[config.mk]
export PLATFORM = ihp-sg13g2
export DESIGN_NAME = seq_divider
export DESIGN_NICKNAME = d
export VERILOG_FILES = /design/src/rtl/div_pkg.sv /design/src/rtl/div_step.sv /design/src/rtl/seq_divider.sv
export SDC_FILE = /design/constraint.sdc
export NUM_CORES = 1
export LEC_CHECK = 0
export ABC_CLOCK_PERIOD_IN_PS = 4600
export BUFFER_PORTS_ARGS = -buffer_cell sg13g2_buf_4
export CAP_MARGIN = 10
export CORE_MARGIN = 22
export CORE_UTILIZATION = 30
export DETAILED_ROUTE_END_ITERATION = 12
export PLACE_DENSITY = 0.43
export SLEW_MARGIN = 10
export SYNTH_ARGS = -nofsm -noshare
export SYNTH_HDL_FRONTEND = slang
export SYNTH_HIERARCHICAL = 1
export SYNTH_SLANG_ARGS = --single-unit
[constraint.sdc]
create_clock -name clk_i -period 4.6 [get_ports clk_i]
set_input_delay 0.69 -clock clk_i [delete_from_list [all_inputs] [get_ports clk_i]]
set_output_delay 0.69 -clock clk_i [all_outputs]
set_load 0.02 [all_outputs]
[src/rtl/div_pkg.sv]
// Shared types and constants for the sequential restoring divider.
// State encoding, step-counter sizing and the divide-by-zero quotient pattern.
package div_pkg;

    typedef enum logic [1:0] {
        ST_IDLE = 2'd0,
        ST_RUN  = 2'd1,
        ST_FIN  = 2'd2
    } div_state_e;

    localparam int DIV_MAX_WIDTH = 64;
    localparam logic [DIV_MAX_WIDTH-1:0] DIV_ZERO_QUOT = '1;

    function automatic int div_cnt_width(input int width);
        return $clog2(width + 1);
    endfunction

endpackage

[src/rtl/div_step.sv]
// One combinational restoring-division step: shift in a dividend bit,
// trial-subtract the divisor and keep the difference when it is non-negative.
module div_step
    import div_pkg::*;
#(
    parameter int WIDTH = 32
) (
    input  logic [WIDTH-1:0] rem_i,
    input  logic             bit_i,
    input  logic [WIDTH-1:0] divisor_i,
    output logic [WIDTH-1:0] rem_o,
    output logic             q_bit_o
);

    logic [WIDTH:0] shifted;
    logic [WIDTH:0] diff;

    // rem_i < divisor_i always holds, so the extra top bit of diff is a clean sign.
    always_comb begin
        shifted = {rem_i, bit_i};
        diff    = shifted - {1'b0, divisor_i};
        q_bit_o = ~diff[WIDTH];
        rem_o   = q_bit_o ? diff[WIDTH-1:0] : shifted[WIDTH-1:0];
    end

endmodule

[src/rtl/seq_divider.sv]
// Iterative restoring divider, one quotient bit per clock, Done pulse on completion.
// Define DIVIDER_SIGNED_EN for two's-complement operands (magnitude core plus sign fix-up).
module seq_divider
    import div_pkg::*;
#(
    parameter int WIDTH = 32
) (
    input  logic             clk_i,
    input  logic             rst_i,
    input  logic             start_i,
    input  logic [WIDTH-1:0] dividend_i,
    input  logic [WIDTH-1:0] divisor_i,
    output logic             busy_o,
    output logic             done_o,
    output logic [WIDTH-1:0] quotient_o,
    output logic [WIDTH-1:0] remainder_o,
    output logic             div_zero_o
);

    localparam int                 CNT_W     = div_cnt_width(WIDTH);
    localparam logic [CNT_W-1:0]   LAST_STEP = CNT_W'(WIDTH - 1);
    localparam logic [WIDTH-1:0]   QUOT_DZ   = DIV_ZERO_QUOT[WIDTH-1:0];

    div_state_e       state_q, state_d;
    logic [CNT_W-1:0] cnt_q, cnt_d;
    logic [WIDTH-1:0] rem_q, rem_d;
    logic [WIDTH-1:0] dvd_q, dvd_d;
    logic [WIDTH-1:0] dvs_q, dvs_d;
    logic [WIDTH-1:0] quot_q, quot_d;
    logic [WIDTH-1:0] remd_q, remd_d;
    logic             dz_q, dz_d;
    logic             dz_pend_q, dz_pend_d;

`ifdef DIVIDER_SIGNED_EN
    logic             neg_quot_q, neg_quot_d;
    logic             neg_rem_q, neg_rem_d;
`endif

    logic [WIDTH-1:0] step_rem;
    logic             step_qbit;
    logic [WIDTH-1:0] raw_quot;

    div_step #(.WIDTH(WIDTH)) u_step (
        .rem_i     (rem_q),
        .bit_i     (dvd_q[WIDTH-1]),
        .divisor_i (dvs_q),
        .rem_o     (step_rem),
        .q_bit_o   (step_qbit)
    );

    // dvd_q doubles as the quotient shift register: dividend bits leave at the top
    // while quotient bits enter at the bottom.
    always_comb begin
        state_d   = state_q;
        cnt_d     = cnt_q;
        rem_d     = rem_q;
        dvd_d     = dvd_q;
        dvs_d     = dvs_q;
        quot_d    = quot_q;
        remd_d    = remd_q;
        dz_d      = dz_q;
        dz_pend_d = dz_pend_q;
`ifdef DIVIDER_SIGNED_EN
        neg_quot_d = neg_quot_q;
        neg_rem_d  = neg_rem_q;
`endif
        raw_quot  = {dvd_q[WIDTH-2:0], step_qbit};

        unique case (state_q)
            ST_IDLE, ST_FIN: begin
                if (start_i) begin
                    state_d   = ST_RUN;
                    cnt_d     = '0;
                    rem_d     = '0;
                    dz_d      = 1'b0;
                    dz_pend_d = (divisor_i == '0);
`ifdef DIVIDER_SIGNED_EN
                    dvd_d      = dividend_i[WIDTH-1] ? -dividend_i : dividend_i;
                    dvs_d      = divisor_i[WIDTH-1]  ? -divisor_i  : divisor_i;
                    neg_quot_d = dividend_i[WIDTH-1] ^ divisor_i[WIDTH-1];
                    neg_rem_d  = dividend_i[WIDTH-1];
`else
                    dvd_d = dividend_i;
                    dvs_d = divisor_i;
`endif
                end else begin
                    state_d = ST_IDLE;
                end
            end
            ST_RUN: begin
                if (dz_pend_q) begin
                    state_d   = ST_FIN;
                    dz_pend_d = 1'b0;
                    dz_d      = 1'b1;
                    quot_d    = QUOT_DZ;
`ifdef DIVIDER_SIGNED_EN
                    // Re-negating the magnitude restores the original dividend bits.
                    remd_d = neg_rem_q ? -dvd_q : dvd_q;
`else
                    remd_d = dvd_q;
`endif
                end else begin
                    rem_d = step_rem;
                    dvd_d = raw_quot;
                    cnt_d = cnt_q + CNT_W'(1);
                    if (cnt_q == LAST_STEP) begin
                        state_d = ST_FIN;
`ifdef DIVIDER_SIGNED_EN
                        quot_d = neg_quot_q ? -raw_quot : raw_quot;
                        remd_d = neg_rem_q  ? -step_rem : step_rem;
`else
                        quot_d = raw_quot;
                        remd_d = step_rem;
`endif
                    end
                end
            end
            default: state_d = ST_IDLE;
        endcase
    end

    always_ff @(posedge clk_i or posedge rst_i) begin
        if (rst_i) begin
            state_q   <= ST_IDLE;
            cnt_q     <= '0;
            rem_q     <= '0;
            dvd_q     <= '0;
            dvs_q     <= '0;
            quot_q    <= '0;
            remd_q    <= '0;
            dz_q      <= 1'b0;
            dz_pend_q <= 1'b0;
        end else begin
            state_q   <= state_d;
            cnt_q     <= cnt_d;
            rem_q     <= rem_d;
            dvd_q     <= dvd_d;
            dvs_q     <= dvs_d;
            quot_q    <= quot_d;
            remd_q    <= remd_d;
            dz_q      <= dz_d;
            dz_pend_q <= dz_pend_d;
        end
    end

`ifdef DIVIDER_SIGNED_EN
    always_ff @(posedge clk_i or posedge rst_i) begin
        if (rst_i) begin
            neg_quot_q <= 1'b0;
            neg_rem_q  <= 1'b0;
        end else begin
            neg_quot_q <= neg_quot_d;
            neg_rem_q  <= neg_rem_d;
        end
    end
`endif

    assign busy_o      = (state_q == ST_RUN);
    assign done_o      = (state_q == ST_FIN);
    assign quotient_o  = quot_q;
    assign remainder_o = remd_q;
    assign div_zero_o  = dz_q;

endmodule

[ihp-sg13g2_excerpts/config.mk]
# From ihp-sg13g2/config.mk (excerpt)
# The design's config.mk overrides what is set with ?=.
export DONT_USE_CELLS += \
sg13g2_lgcp_1 \
sg13g2_sighold \
sg13g2_slgcp_1 \
sg13g2_dfrbp_2
export IO_PLACER_V ?= Metal2
export IO_PLACER_H ?= Metal3
export CORE_MARGIN ?= 17.5
export PLACE_DENSITY ?= 0.65
export MIN_ROUTING_LAYER    ?= Metal2
export MAX_ROUTING_LAYER    ?= Metal5
[ihp-sg13g2_excerpts/tech.lef]
# From ihp-sg13g2/lef/sg13g2_tech.lef (excerpt)
LAYER Metal2
  TYPE ROUTING ;
  DIRECTION VERTICAL ;
  PITCH 0.48 ;
  WIDTH 0.20 ;
END Metal2
LAYER Metal3
  TYPE ROUTING ;
  DIRECTION HORIZONTAL ;
  PITCH 0.42 ;
  WIDTH 0.20 ;
END Metal3
LAYER Metal4
  TYPE ROUTING ;
  DIRECTION VERTICAL ;
  PITCH 0.48 ;
  WIDTH 0.20 ;
END Metal4
LAYER Metal5
  TYPE ROUTING ;
  DIRECTION HORIZONTAL ;
  PITCH 0.42 ;
  WIDTH 0.20 ;
END Metal5
# From ihp-sg13g2/lef/sg13g2_stdcell.lef (excerpt)
SITE CoreSite
  CLASS CORE ;
  SIZE 0.48 BY 3.78 ;
END CoreSite
[ihp-sg13g2_excerpts/setRC.tcl]
# From ihp-sg13g2/setRC.tcl (excerpt)
# kohm/um and pF/um, for estimates until the routed wires are extracted.
set_layer_rc -layer Metal2 -resistance 2.53519E-03 -capacitance 1.69121E-04
set_layer_rc -layer Metal3 -resistance 1.54329E-03 -capacitance 1.82832E-04
set_layer_rc -layer Metal4 -resistance 6.31424E-04 -capacitance 1.66454E-04
set_layer_rc -layer Metal5 -resistance 6.84051E-04 -capacitance 8.57431E-05
set_wire_rc -signal -resistance 2.07259E-03 -capacitance 1.73072E-04
set_wire_rc -clock -resistance 2.48603E-03 -capacitance 1.44812E-04
[ihp-sg13g2_excerpts/cells.lib]
/* Parts of the Liberty data used for synthesis and timing (excerpt, values as in the source). It
   holds, for a selection of cell families, the type with the most total area after synthesis of the
   first run. Some cells of the worst setup path after layout of the first run are included. Some of
   that path's arcs have their delay table, in full. Where several tables fit an arc's edges, the
   slowest sets its delay; tables that set no delay on this path are left out. Everything else is
   left out. */
/* ihp-sg13g2/lib/sg13g2_stdcell_typ_1p20V_25C.lib */
library (sg13g2_stdcell_typ_1p20V_25C) {
  delay_model : table_lookup;
  capacitive_load_unit (1,pf);
  leakage_power_unit : "1pW";
  time_unit : "1ns";
  voltage_unit : "1V";
  nom_temperature : 25;
  nom_voltage : 1.2;
  operating_conditions (sg13g2_stdcell_typ_1p20V_25C) {
    process : 1;
    temperature : 25;
    voltage : 1.2;
  }
  lu_table_template (TIMING_DELAY_7x7ds1) {
    variable_1 : input_net_transition;
    variable_2 : total_output_net_capacitance;
  }
  cell (sg13g2_a22oi_1) {
    area : 10.8486;
    pin (Y) {
      direction : "output";
      function : "!((A1*A2)+(B1*B2))";
      max_capacitance : 0.3;
      timing () {
        related_pin : "A2";
        timing_sense : negative_unate;
        timing_type : combinational;
        when : "(A1 * B1)";
        cell_rise (TIMING_DELAY_7x7ds1) {
          index_1 ("0.0186, 0.0966, 0.174, 0.3294, 0.6408, 1.263, 2.5074");
          index_2 ("0.001, 0.0234, 0.039, 0.0648, 0.108, 0.18, 0.3");
          values ( \
            "0.0613914, 0.19217, 0.281642, 0.430346, 0.678371, 1.09188, 1.78201", \
            "0.0914372, 0.225951, 0.315976, 0.46448, 0.713476, 1.12657, 1.81727", \
            "0.110246, 0.254308, 0.345001, 0.493732, 0.742196, 1.15669, 1.84546", \
            "0.135567, 0.304329, 0.400462, 0.552075, 0.801306, 1.21529, 1.90483", \
            "0.166234, 0.383976, 0.495571, 0.660718, 0.918833, 1.33579, 2.02576", \
            "0.19977, 0.497113, 0.636707, 0.833165, 1.12242, 1.56313, 2.26241", \
            "0.24372, 0.647254, 0.836079, 1.09066, 1.4424, 1.95054, 2.70573" \
          );
        }
      }
    }
    pin (A1) {
      direction : "input";
      capacitance : 0.00310361;
      rise_capacitance : 0.00308057;
      fall_capacitance : 0.00312665;
    }
    pin (A2) {
      direction : "input";
      capacitance : 0.00309569;
      rise_capacitance : 0.00314706;
      fall_capacitance : 0.00304433;
    }
    pin (B1) {
      direction : "input";
      capacitance : 0.00303787;
      rise_capacitance : 0.00317505;
      fall_capacitance : 0.0029007;
    }
    pin (B2) {
      direction : "input";
      capacitance : 0.00301539;
      rise_capacitance : 0.00307879;
      fall_capacitance : 0.002952;
    }
  }
  cell (sg13g2_dfrbpq_1) {
    area : 48.9888;
    cell_leakage_power : 510.516;
    pin (Q) {
      direction : "output";
      function : "IQ";
      max_capacitance : 0.3;
    }
    pin (CLK) {
      direction : "input";
      capacitance : 0.00276968;
      rise_capacitance : 0.00296935;
      fall_capacitance : 0.00253673;
    }
    pin (D) {
      direction : "input";
      capacitance : 0.00141962;
      rise_capacitance : 0.00140953;
      fall_capacitance : 0.00142972;
    }
    pin (RESET_B) {
      direction : "input";
      capacitance : 0.00508666;
      rise_capacitance : 0.00509659;
      fall_capacitance : 0.00507838;
    }
    ff (IQ,IQN) {
      clear : "RESET_B'";
      clocked_on : "CLK";
      next_state : "D";
    }
  }
  cell (sg13g2_mux2_1) {
    area : 18.144;
    cell_leakage_power : 246.339;
    pin (X) {
      direction : "output";
      function : "(!S*A0)+(S*A1)";
      max_capacitance : 0.3;
      timing () {
        related_pin : "A0";
        timing_sense : positive_unate;
        timing_type : combinational;
        cell_fall (TIMING_DELAY_7x7ds1) {
          index_1 ("0.0186, 0.0966, 0.174, 0.3294, 0.6408, 1.263, 2.5074");
          index_2 ("0.001, 0.0234, 0.039, 0.0648, 0.108, 0.18, 0.3");
          values ( \
            "0.0971854, 0.171616, 0.209093, 0.267538, 0.363944, 0.523848, 0.790087", \
            "0.128783, 0.204304, 0.241968, 0.300432, 0.396833, 0.557041, 0.823281", \
            "0.152721, 0.23051, 0.268471, 0.327405, 0.423886, 0.583899, 0.850116", \
            "0.188436, 0.271403, 0.310242, 0.369712, 0.466601, 0.626813, 0.893201", \
            "0.238917, 0.332161, 0.371955, 0.432103, 0.529344, 0.689808, 0.956511", \
            "0.307178, 0.415934, 0.45792, 0.520382, 0.617178, 0.778138, 1.04525", \
            "0.401057, 0.532151, 0.580746, 0.646987, 0.747363, 0.908586, 1.17439" \
          );
        }
      }
    }
    pin (A0) {
      direction : "input";
      capacitance : 0.00278055;
      rise_capacitance : 0.00282301;
      fall_capacitance : 0.00273808;
    }
    pin (A1) {
      direction : "input";
      capacitance : 0.00288461;
      rise_capacitance : 0.0029269;
      fall_capacitance : 0.00284232;
    }
    pin (S) {
      direction : "input";
      capacitance : 0.00505031;
      rise_capacitance : 0.00509659;
      fall_capacitance : 0.00500403;
    }
  }
  cell (sg13g2_nand2_1) {
    area : 7.2576;
    cell_leakage_power : 81.2456;
    pin (Y) {
      direction : "output";
      function : "!(A*B)";
      max_capacitance : 0.3;
    }
    pin (A) {
      direction : "input";
      capacitance : 0.00288593;
      rise_capacitance : 0.00292764;
      fall_capacitance : 0.00284422;
    }
    pin (B) {
      direction : "input";
      capacitance : 0.00297812;
      rise_capacitance : 0.00309603;
      fall_capacitance : 0.0028602;
    }
  }
  cell (sg13g2_nand4_1) {
    area : 10.8864;
    pin (Y) {
      direction : "output";
      function : "!(A*B*C*D)";
      max_capacitance : 0.3;
      timing () {
        related_pin : "B";
        timing_sense : negative_unate;
        timing_type : combinational;
        cell_fall (TIMING_DELAY_7x7ds1) {
          index_1 ("0.0186, 0.0966, 0.174, 0.3294, 0.6408, 1.263, 2.5074");
          index_2 ("0.001, 0.0234, 0.039, 0.0648, 0.108, 0.18, 0.3");
          values ( \
            "0.0712232, 0.249198, 0.371532, 0.573904, 0.912287, 1.4768, 2.41725", \
            "0.0971045, 0.281225, 0.404159, 0.607289, 0.945852, 1.51009, 2.45048", \
            "0.115536, 0.311595, 0.435433, 0.638403, 0.97753, 1.54208, 2.48256", \
            "0.142168, 0.366828, 0.495835, 0.701153, 1.0408, 1.60588, 2.54714", \
            "0.179651, 0.458491, 0.602686, 0.821321, 1.16821, 1.73442, 2.67545", \
            "0.235331, 0.597597, 0.774187, 1.02576, 1.4034, 1.98936, 2.93715", \
            "0.322433, 0.80121, 1.02814, 1.34115, 1.78887, 2.44142, 3.4374" \
          );
        }
      }
    }
    pin (A) {
      direction : "input";
      capacitance : 0.00287103;
      rise_capacitance : 0.00290247;
      fall_capacitance : 0.00283958;
    }
    pin (B) {
      direction : "input";
      capacitance : 0.00301034;
      rise_capacitance : 0.00310698;
      fall_capacitance : 0.00291369;
    }
    pin (C) {
      direction : "input";
      capacitance : 0.00302907;
      rise_capacitance : 0.00313842;
      fall_capacitance : 0.00291972;
    }
    pin (D) {
      direction : "input";
      capacitance : 0.00299934;
      rise_capacitance : 0.00312127;
      fall_capacitance : 0.00287742;
    }
  }
}
The excerpt's cells in the synthesized netlist of the first run
{"lib_cell": "dfrbpq_1", "n": 170, "area_um2": 8328.1}
{"lib_cell": "mux2_1", "n": 159, "area_um2": 2884.9}
{"lib_cell": "nand2_1", "n": 180, "area_um2": 1306.4}
{"lib_cell": "nand4_1", "n": 59, "area_um2": 642.3}
{"lib_cell": "a22oi_1", "n": 47, "area_um2": 509.9}
{"lib_cell": "other types (35)", "n": 886, "area_um2": 8500.5}
{"lib_cell": "all cells", "n": 1501, "area_um2": 22172.0}

Cell delays on the worst setup path of the routed design of the first run
With extracted wires. A load is pins plus wire; the timer also models wire resistance, so a delay can differ from the table's value at that load.
{"block": "layout_launch", "path_kind": "flip-flop to flip-flop", "launch_clk_at_ns": 0.3695}
{"lib_cell": "dfrbpq_1", "pins": "CLK to Q", "edge_in_out": "rise to fall", "input_wire_delay_ns": 0.0000, "in_slew_ns": 0.0258, "fanout": 7, "output_load_pF": 0.0357, "cell_delay_ns": 0.2394}
{"lib_cell": "nor2b_2", "pins": "A to Y", "edge_in_out": "fall to rise", "input_wire_delay_ns": 0.0009, "in_slew_ns": 0.1147, "fanout": 8, "output_load_pF": 0.0375, "cell_delay_ns": 0.1782}
{"lib_cell": "a221oi_1", "pins": "B2 to Y", "edge_in_out": "rise to fall", "input_wire_delay_ns": 0.0006, "in_slew_ns": 0.1781, "fanout": 2, "output_load_pF": 0.0090, "cell_delay_ns": 0.1423}
{"lib_cell": "a22oi_1", "pins": "A2 to Y", "edge_in_out": "fall to rise", "input_wire_delay_ns": 0.0001, "in_slew_ns": 0.1029, "fanout": 4, "output_load_pF": 0.0226, "cell_delay_ns": 0.2232}
{"lib_cell": "a221oi_1", "pins": "A1 to Y", "edge_in_out": "rise to fall", "input_wire_delay_ns": 0.0004, "in_slew_ns": 0.2192, "fanout": 2, "output_load_pF": 0.0194, "cell_delay_ns": 0.2268}
{"lib_cell": "or4_1", "pins": "A to X", "edge_in_out": "fall to fall", "input_wire_delay_ns": 0.0006, "in_slew_ns": 0.1799, "fanout": 4, "output_load_pF": 0.0211, "cell_delay_ns": 0.3106}
{"lib_cell": "a21o_2", "pins": "A2 to X", "edge_in_out": "fall to fall", "input_wire_delay_ns": 0.0006, "in_slew_ns": 0.1048, "fanout": 3, "output_load_pF": 0.0110, "cell_delay_ns": 0.1773}
{"lib_cell": "a221oi_1", "pins": "A2 to Y", "edge_in_out": "fall to rise", "input_wire_delay_ns": 0.0001, "in_slew_ns": 0.0418, "fanout": 2, "output_load_pF": 0.0074, "cell_delay_ns": 0.1851}
{"lib_cell": "or3_2", "pins": "B to X", "edge_in_out": "rise to rise", "input_wire_delay_ns": 0.0000, "in_slew_ns": 0.1584, "fanout": 3, "output_load_pF": 0.0166, "cell_delay_ns": 0.1632}
{"lib_cell": "a21oi_2", "pins": "A2 to Y", "edge_in_out": "rise to fall", "input_wire_delay_ns": 0.0003, "in_slew_ns": 0.0499, "fanout": 7, "output_load_pF": 0.0403, "cell_delay_ns": 0.1379}
{"lib_cell": "nor2_2", "pins": "A to Y", "edge_in_out": "fall to rise", "input_wire_delay_ns": 0.0008, "in_slew_ns": 0.1502, "fanout": 6, "output_load_pF": 0.0352, "cell_delay_ns": 0.1894}
{"lib_cell": "buf_1", "pins": "A to X", "edge_in_out": "rise to rise", "input_wire_delay_ns": 0.0006, "in_slew_ns": 0.1707, "fanout": 7, "output_load_pF": 0.0415, "cell_delay_ns": 0.2199}
{"lib_cell": "buf_1", "pins": "A to X", "edge_in_out": "rise to rise", "input_wire_delay_ns": 0.0009, "in_slew_ns": 0.1746, "fanout": 7, "output_load_pF": 0.0434, "cell_delay_ns": 0.2260}
{"lib_cell": "buf_1", "pins": "A to X", "edge_in_out": "rise to rise", "input_wire_delay_ns": 0.0011, "in_slew_ns": 0.1821, "fanout": 8, "output_load_pF": 0.0501, "cell_delay_ns": 0.2459}
{"lib_cell": "mux2_1", "pins": "S to X", "edge_in_out": "rise to rise", "input_wire_delay_ns": 0.0016, "in_slew_ns": 0.2089, "fanout": 1, "output_load_pF": 0.0040, "cell_delay_ns": 0.1541}
{"lib_cell": "nand4_1", "pins": "B to Y", "edge_in_out": "rise to fall", "input_wire_delay_ns": 0.0000, "in_slew_ns": 0.0358, "fanout": 2, "output_load_pF": 0.0116, "cell_delay_ns": 0.1618}
{"lib_cell": "mux2_1", "pins": "A0 to X", "edge_in_out": "fall to fall", "input_wire_delay_ns": 0.0001, "in_slew_ns": 0.1650, "fanout": 1, "output_load_pF": 0.0032, "cell_delay_ns": 0.1575}
{"lib_cell": "mux2_1", "pins": "A0 to X", "edge_in_out": "fall to fall", "input_wire_delay_ns": 0.0000, "in_slew_ns": 0.0399, "fanout": 1, "output_load_pF": 0.0018, "cell_delay_ns": 0.1083}
{"block": "layout_capture", "t_arrival_ns": 3.8252, "t_required_ns": 4.8595, "path_slack_ns": 1.0343}

==> results of run 1 <==
==> layer usage <==
metal / up-vias / global-route usage (%)
Metal5: - / 0
Metal4: 0 / 0.2889
Metal3: 308 / 11.84
Metal2: 5443 / 18.84
Metal1: 5875 / -
==> cell type report <==
type | instances | area [um^2] | area share (%)
clock buffer | 49 | 1504 | 5.918
clock inverter | 10 | 54.43 | 0.2142
inverter | 108 | 596.9 | 2.349
multi-input combinational | 1084 | 11700 | 46.02
sequential | 170 | 8328 | 32.77
timing repair buffer | 313 | 3237 | 12.74
==> layout by cell type (no fill, tap or decap), types with 8 or more instances in the layout <==
master | synthesis | layout
a21o_1 | 9 | 9
a221oi_1 | 28 | 28
or4_1 | 11 | 11
nand3_1 | 57 | 57
a22oi_1 | 47 | 47
inv_1 | 103 | 113
xor2_1 | 13 | 13
buf_4 | 10 | 133
buf_1 | 89 | 180
nand4_1 | 59 | 59
buf_8 | 20 | 33
and4_1 | 11 | 11
nor2_1 | 82 | 82
mux2_1 | 159 | 159
buf_16 | 3 | 16
and2_1 | 18 | 18
nor4_1 | 61 | 61
dfrbpq_1 | 170 | 170
a21oi_1 | 72 | 72
xnor2_1 | 17 | 17
nand2b_1 | 35 | 35
nor2b_1 | 32 | 32
nand2_1 | 180 | 180
o21ai_1 | 115 | 115
nor3_1 | 45 | 45
and3_1 | 8 | 8
==> cell families (layout without fill, tap and decap cells) <==
family	after synthesis	in the layout	share of synthesized area, %
AO/OA/AOI/OAI	273	273	12.43
flip-flops	170	170	37.56
XOR/XNOR	30	30	1.964
AND/OR/NAND/NOR	621	621	25.16
multiplexers	160	160	13.18
buffers and inverters	247	480	9.697
==> how the worst max path moves through the flow <==
stage,start,endpoint,cells past startpoint
floorplan,rst_i,cnt_q[0]$_DFFE_PP0P_,1
global placement,dvd_q[31]$_DFFE_PP0P_,remainder_o[5]$_DFFE_PP0P_,17
detailed placement,dvd_q[31]$_DFFE_PP0P_,remainder_o[5]$_DFFE_PP0P_,17
CTS,dvd_q[31]$_DFFE_PP0P_,remainder_o[9]$_DFFE_PP0P_,17
global route,dvd_q[31]$_DFFE_PP0P_,remainder_o[9]$_DFFE_PP0P_,17
finish,dvd_q[31]$_DFFE_PP0P_,remainder_o[5]$_DFFE_PP0P_,17
==> cell usage after synthesis (17+ instances only) <==
master      n  area, um^2
a21oi_1    72       653.2
a221oi_1   28       406.4
a22oi_1    47       509.9
and2_1     18       163.3
buf_1      89       645.9
buf_2      17       154.2
buf_8      20       471.7
dfrbpq_1  170        8328
inv_1     103       560.6
mux2_1    159        2885
nand2_1   180        1306
nand2b_1   35       317.5
nand3_1    57       517.1
nand4_1    59       642.3
nor2_1     82       595.1
nor2b_1    32       290.3
nor3_1     45       408.2
nor4_1     61       664.1
o21ai_1   115        1043
xnor2_1    17       246.8
==> registers in the layout (all words and copies together), names as in the netlist, 2 cells and up <==
register,count
cnt_q,6
state_q,2
dvd_q,32
rem_q,32
remainder_o,32
quotient_o,32
dvs_q,32
==> worst min-delay path: stages, from the launching register on <==
cell,delay (ps)
dfrbpq_1,180
a21oi_1,40
nor2_1,30
==> stage by stage <==
stage	instance area [um^2]	util (%)	instances	setup slack [ps]
2_1_floorplan	22170	-	1501	812.2
3_3_place_gp	23860	32.72	1675	1119
3_5_place_dp	23860	32.72	1675	1015
5_1_grt	25420	34.86	1734	707.5
6_report	25420	34.86	1734	1034
4_1_cts	25420	34.86	1734	1028
==> impl_results.md, run 1 <==
- Netlist cell types: 40
- Worst hold stages: 2
- Post-CTS Hold Buffers: 0
- CP Max Fanout: 8
- Clk_skew: 9.798 ps
- Root buffer cell: buf_8
- Initial antenna violation count: 0
- Failing checks: fanout limit
- Core area: 72,910 um^2
- Setup_tns: 0 ps
- Row count: 71
- DR vias: 11,630
- Cell Area, Synth: 22,170 um^2
- Worst-skew pair later-pin latency: 380 ps
- Endpoint, Worst Hold: div_zero_o$_DFFE_PP0P_
- Max-fanout violation count: 1
- Final Setup Violations: 0
- Flop2flop setup slack: 1030 ps
- DR WL Metal3: 25.58 mm
- Worst Path Buf+Inv: 3
- Relative slew slack: 74.99%
- Final Hold Viols: 0
- Final Max Slew Viols: 0
- Status: finished with violations
- Max Freq: 280.4 MHz
- Family with the most delay on the worst path: compound AO/OA/AOI/OAI gates
- Max layer used: Metal4
- Vias in the first global route: 11,680
- Reg2reg start: dvd_q[31]$_DFFE_PP0P_
- Avg Inst Size Synth: 14.77 um^2
- Worst-Margin Slew: 627.0 ps
- Hold Path Class: reg2reg
- Final HPWL DP: 46.77 mm
- Drt drc: 0
- Tap Count: 0
- PostCTS Resize Cnt: 0
- CP Launch Type: flop
- Routed Metal2 length: 30.58 mm
- Routed len/inst: 33.60 um
- Setup CP Type: reg2reg
- TritonCTS buffer count: 49
- #FFs+latches synth: 170
- Post-Syn Instances: 1,501
- First-pass GRT wire length: 86.14 mm
- Antenna cells: 0
- Worst Path Arrival: 3830 ps
- Post-CTS repair timing setup buffer count: 0
- First-pass DRT Iterations: 5
- Detailed Route WL: 58.26 mm
- H-tree lvl count: 5
- Tmin final: 3566 ps
- Die H: 315.9 um
- Reg2Reg Depth: 17
- Dominant synthesized flop cell: dfrbpq_1
- Setup crit end kind: flop
- Clock-pin slew of the registers on the worst-case setup and hold paths: 30 ps
- Overall routing resource usage: 7.557%
- Clock buffer depth: 3
- Largest net degree at the start of global routing: 17
- Number of max-cap violations: 0
- RSZ-0062 raised after global routing: false
- RD Place Congestion: 0.5140
- Syn Nets: 1,568
- Congestion Overflow GR: 0
- Worst path slowest cell: or4_1
- Metal4 routed WL: 2.103 mm
- CP Data Required Time: 4860 ps
- Total Die Area: 99,770 um^2
- Share of cells above drive strength 1: 11.42%
- # fillers: 4,806
- Die width: 315.9 um
- Slowest stage delay, CP: 310 ps
- Hold_ws: 285.7 ps
- Post-synthesis sequential area ratio: 37.56%
- DR vias/cell: 6.705
- CTS sink cnt: 170
- Routed Antenna Nets: 0
- Initial DRC Count: 662
- CTS tree: built
- IO buf count: 133
- Yosys warns: 4
- NumNets Final: 1,793
- Beginning of the worst hold path: div_zero_o$_DFFE_PP0P_
- Initial Util: 30.41%
- Tcrit/Tclk final: 77.52%
- # IOs: 134
- Critical-path cell list: nor2b_2 > a221oi_1 > a22oi_1 > a221oi_1 > or4_1 > a21o_2 > a221oi_1 > or3_2 > a21oi_2 > nor2_2 > buf_1 > buf_1 > buf_1 > mux2_1 > nand4_1 > mux2_1 > mux2_1
- Area Growth Syn to Fin: 14.62%
- RR Endpoint: remainder_o[5]$_DFFE_PP0P_
Power of run 1 is not shown: default switching activity piles up to over one toggle a cycle in this logic, so the estimate is an artifact.
==> run 2: changes to the inputs <==
- ABC_AREA: not set -> 1
- ABC_CLOCK_PERIOD_IN_PS: 4600 -> 3700
- PLACE_DENSITY: 0.43 -> 0.44
- clock period: 4.6 -> 3.7 ns (I/O delays scaled with it)
==> run 2 against run 1 <==
The flow finishes with violations (fanout limit, setup timing); first-iteration DRC count shrank 40%; sequential share of layout area grew 3.2 points; routed wire length shrank 21%; via count shrank 18%; count of clock-buffer cells in the layout is the same; non-clock buffer count grew 136; cell count shrank 2.4%; maximum frequency shrank 7.6%; register-to-register slack lost 1200 ps.
==> impl_results.md, run 2 <==
- Slowest stage delay, CP: 210 ps (-100 ps)
- Relative slew slack: 78.56% (+3.6 points)
- Row count: 64 (-9.9%)
- Fin cells: 1,692 (-2.4%)
- Share of cells above drive strength 1: 16.13% (+4.7 points)
- Tcrit/Tclk final: 104.3% (+27 points)
- Most frequent cells in the layout: nand2_1 (304), buf_1 (296), nand3_1 (183)
- Die width: 288.3 um (-8.7%)
- Final Setup Violations: 5 (+5)
- Routed len/inst: 27.07 um (-19%)
- Share of the synthesized area in the top cell type: 46.53% (+9.0 points)
- Clk_skew: 7.762 ps (-2.036 ps)
- Worst-skew pair later-pin latency: 380 ps (about the same)
- Initial DRC Count: 395 (-40%)
- CP Launch Type: flop
- Post-Syn Instances: 1,258 (-16%)
- Yosys warns: 4 (unchanged)
- Root buffer cell: buf_8
- Antenna cells: 0 (unchanged)
- # fillers: 3,834 (-20%)
- Max Freq: 259.2 MHz (-7.6%)
- Leading cell type in the layout, fill and taps excluded: nand2_1
- Post-synthesis sequential area ratio: 46.53% (+9.0 points)
- Avg Inst Size Synth: 14.23 um^2 (-3.7%)
- Failing checks: fanout limit, setup timing
- CTS sink cnt: 170 (unchanged)
- Area of the multi-input gates: 7666 um^2 (-34%)
- VDD IR max: 5.747 mV
- CTS tree: built
- Cell Area, Synth: 17,900 um^2 (-19%)
- Overall routing resource usage: 6.755% (-0.80 points)
- Total Die Area: 83,090 um^2 (-17%)
- Worst path slowest cell: dfrbpq_1
- Tmin final: 3858 ps (+292.0 ps)
- NumNets Final: 1,751 (-2.3%)
- Total power: 4.462 mW
- CP Max Fanout: 3 (-5)
- FF+latch area: 8334 um^2 (about the same)
- Final Max Slew Viols: 0 (unchanged)
- Worst Path Arrival: 4110 ps (+280 ps)
- Final Hold Viols: 0 (unchanged)
- Syn Nets: 1,325 (-15%)
- Hold_ws: 292.5 ps (+6.802 ps)
- Setup crit end kind: flop
- First-pass DRT Iterations: 4 (-1)
- P_leak: 2361 nW
- Routed Antenna Nets: 0 (unchanged)
- Setup CP Type: reg2reg
- Number of max-cap violations: 0 (unchanged)
- DR vias/cell: 5.660 (-16%)
- RSZ-0062 raised after global routing: true
- Clock-pin slew of the registers on the worst-case setup and hold paths: 30 ps (about the same)
- Drt drc: 0 (unchanged)
- Max-fanout violation count: 1 (unchanged)
- Initial antenna violation count: 0 (unchanged)
- RD Place Congestion: 0.5203 (+1.2%)
- #FFs+latches synth: 170 (unchanged)
- CP Data Required Time: 3950 ps (-910 ps)
- Status: finished with violations
- Post-route setup slack: -157.7 ps (-1192 ps)
- Netlist cell types: 30 (-25%)
- Post-synth top area cell: dfrbpq_1
- Synth area leaders: dfrbpq_1 (47%), nand2_1 (13%), nand3_1 (9.3%), o21ai_1 (8.9%), inv_1 (4.6%)
- Die H: 288.3 um (-8.7%)
- Worst-Margin Slew: 537.7 ps (-89.30 ps)
- Most common cell on crit path: buf_1
- Core area: 58,990 um^2 (-19%)
- Placed cell count: 1,457 (-13%)
- First-pass GRT wire length: 64.87 mm (-25%)
- Largest net degree at the start of global routing: 17 (unchanged)
- Area Growth Syn to Fin: 29.37%
- Dominant synthesized flop cell: dfrbpq_1
- Detailed Route WL: 45.80 mm (-21%)
- Clock buffer depth: 3 (unchanged)
- TritonCTS buffer count: 49 (unchanged)
- DR vias: 9,576 (-18%)
- P per Cell Area: 192.7 nW/um^2
- Vias in the first global route: 9,363 (-20%)
- Hold Path Class: reg2reg
- Tap Count: 0 (unchanged)
- Commonest cells in the netlist: nand2_1 (318), nand3_1 (183), o21ai_1 (175)
- # IOs: 134 (unchanged)
- H-tree lvl count: 5 (unchanged)
- Congestion Overflow GR: 0 (unchanged)
- Final HPWL DP: 34.18 mm (-27%)
- Top-count cell post-synth: nand2_1
- IO buf count: 133 (unchanged)
- Initial Util: 30.34% (-0.072 points)
## run 2: path summary, 6_finish.rpt
check | cells after the start | startpoint | end | slack, ps
worst max-delay path | 47 | dvs_q[1]$_DFFE_PP0P_ | remainder_o[2]$_DFFE_PP0P_ | -160
worst min-delay path | 2 | rem_q[26]$_DFFE_PP0P_ | rem_q[26]$_DFFE_PP0P_ | 290
max in group asynchronous | 6 | rst_i | rem_q[27]$_DFFE_PP0P_ | 2090
worst min register to register | 2 | rem_q[26]$_DFFE_PP0P_ | rem_q[26]$_DFFE_PP0P_ | 290
worst max register to register | 47 | dvs_q[1]$_DFFE_PP0P_ | remainder_o[2]$_DFFE_PP0P_ | -160
min in group asynchronous | 2 | rst_i | remainder_o[5]$_DFFE_PP0P_ | 530
## run 2: area by class of cell
type                    instances  area share, %
repair buffers                449          20.22
clock inverters                10         0.2351
clock buffers                  49          6.496
flip-flops and latches        170          35.99
multi-input cells             857          33.11
inverters                     157          3.950
## run 2: cells by family (layout without fill, tap and decap cells)
kind of cell           count (synthesis)  after routing  synth area share (%)
XOR/XNOR                              26             26                 2.109
flip-flops                           170            170                 46.53
buffers and inverters                231            665                 10.95
AO/OA/AOI/OAI                        225            225                 11.93
multiplexers                          20             20                 2.028
AND/OR/NAND/NOR                      586            586                 26.45
## run 2: routing by layer
| metal | part of all wire (%) | track usage, % | wire length, um |
|---|---|---|---|
| Metal2 | 54 | 16.89 | 24920 |
| Metal5 | 0 | 0 | 0 |
| Metal4 | 3.1 | 0 | 1414 |
| Metal3 | 43 | 10.76 | 19470 |
## run 2: stage by stage
step | util, % | setup WS, ps | TNS, ps | instance area [um^2]
6_report | 39.25 | -157.7 | -365.9 | 23150
5_1_grt | 39.25 | -464.8 | -9979 | 23150
4_1_cts | 36.29 | 2.704 | 0 | 21400
3_5_place_dp | 33.61 | -129.1 | -241.6 | 19830
3_3_place_gp | 33.60 | 37.08 | 0 | 19820
2_1_floorplan | - | 47.24 | 0 | 17900
## run 2: report_power, final
part	switching [mW]	total (mW)	internal (mW)
Clock	0.638	1.93	1.29
Combinational	0.0411	0.0796	0.0383
Sequential	0	2.45	2.45
Total	0.679	4.46	3.78
## run 2: critical path, delay by kind of cell, from the launching register on
kind            cells  cell delay [ps]
simple gates        4              340
compound gates      3              290
buf+inv            39             2780
flops               1              210
xor+xnor            1              100
## run 2: what timing repair did
item / in CTS / in global routing
hold buffers: 0 / 0
endpoints found under the setup margin: 4 / 62
hold endpoints to repair: 0 / 0
gates resized for setup: 1 / 76
pin swaps: 3 / 46
setup buffers: 2 / 184
Note: power is estimated with default switching activity, not from simulation.
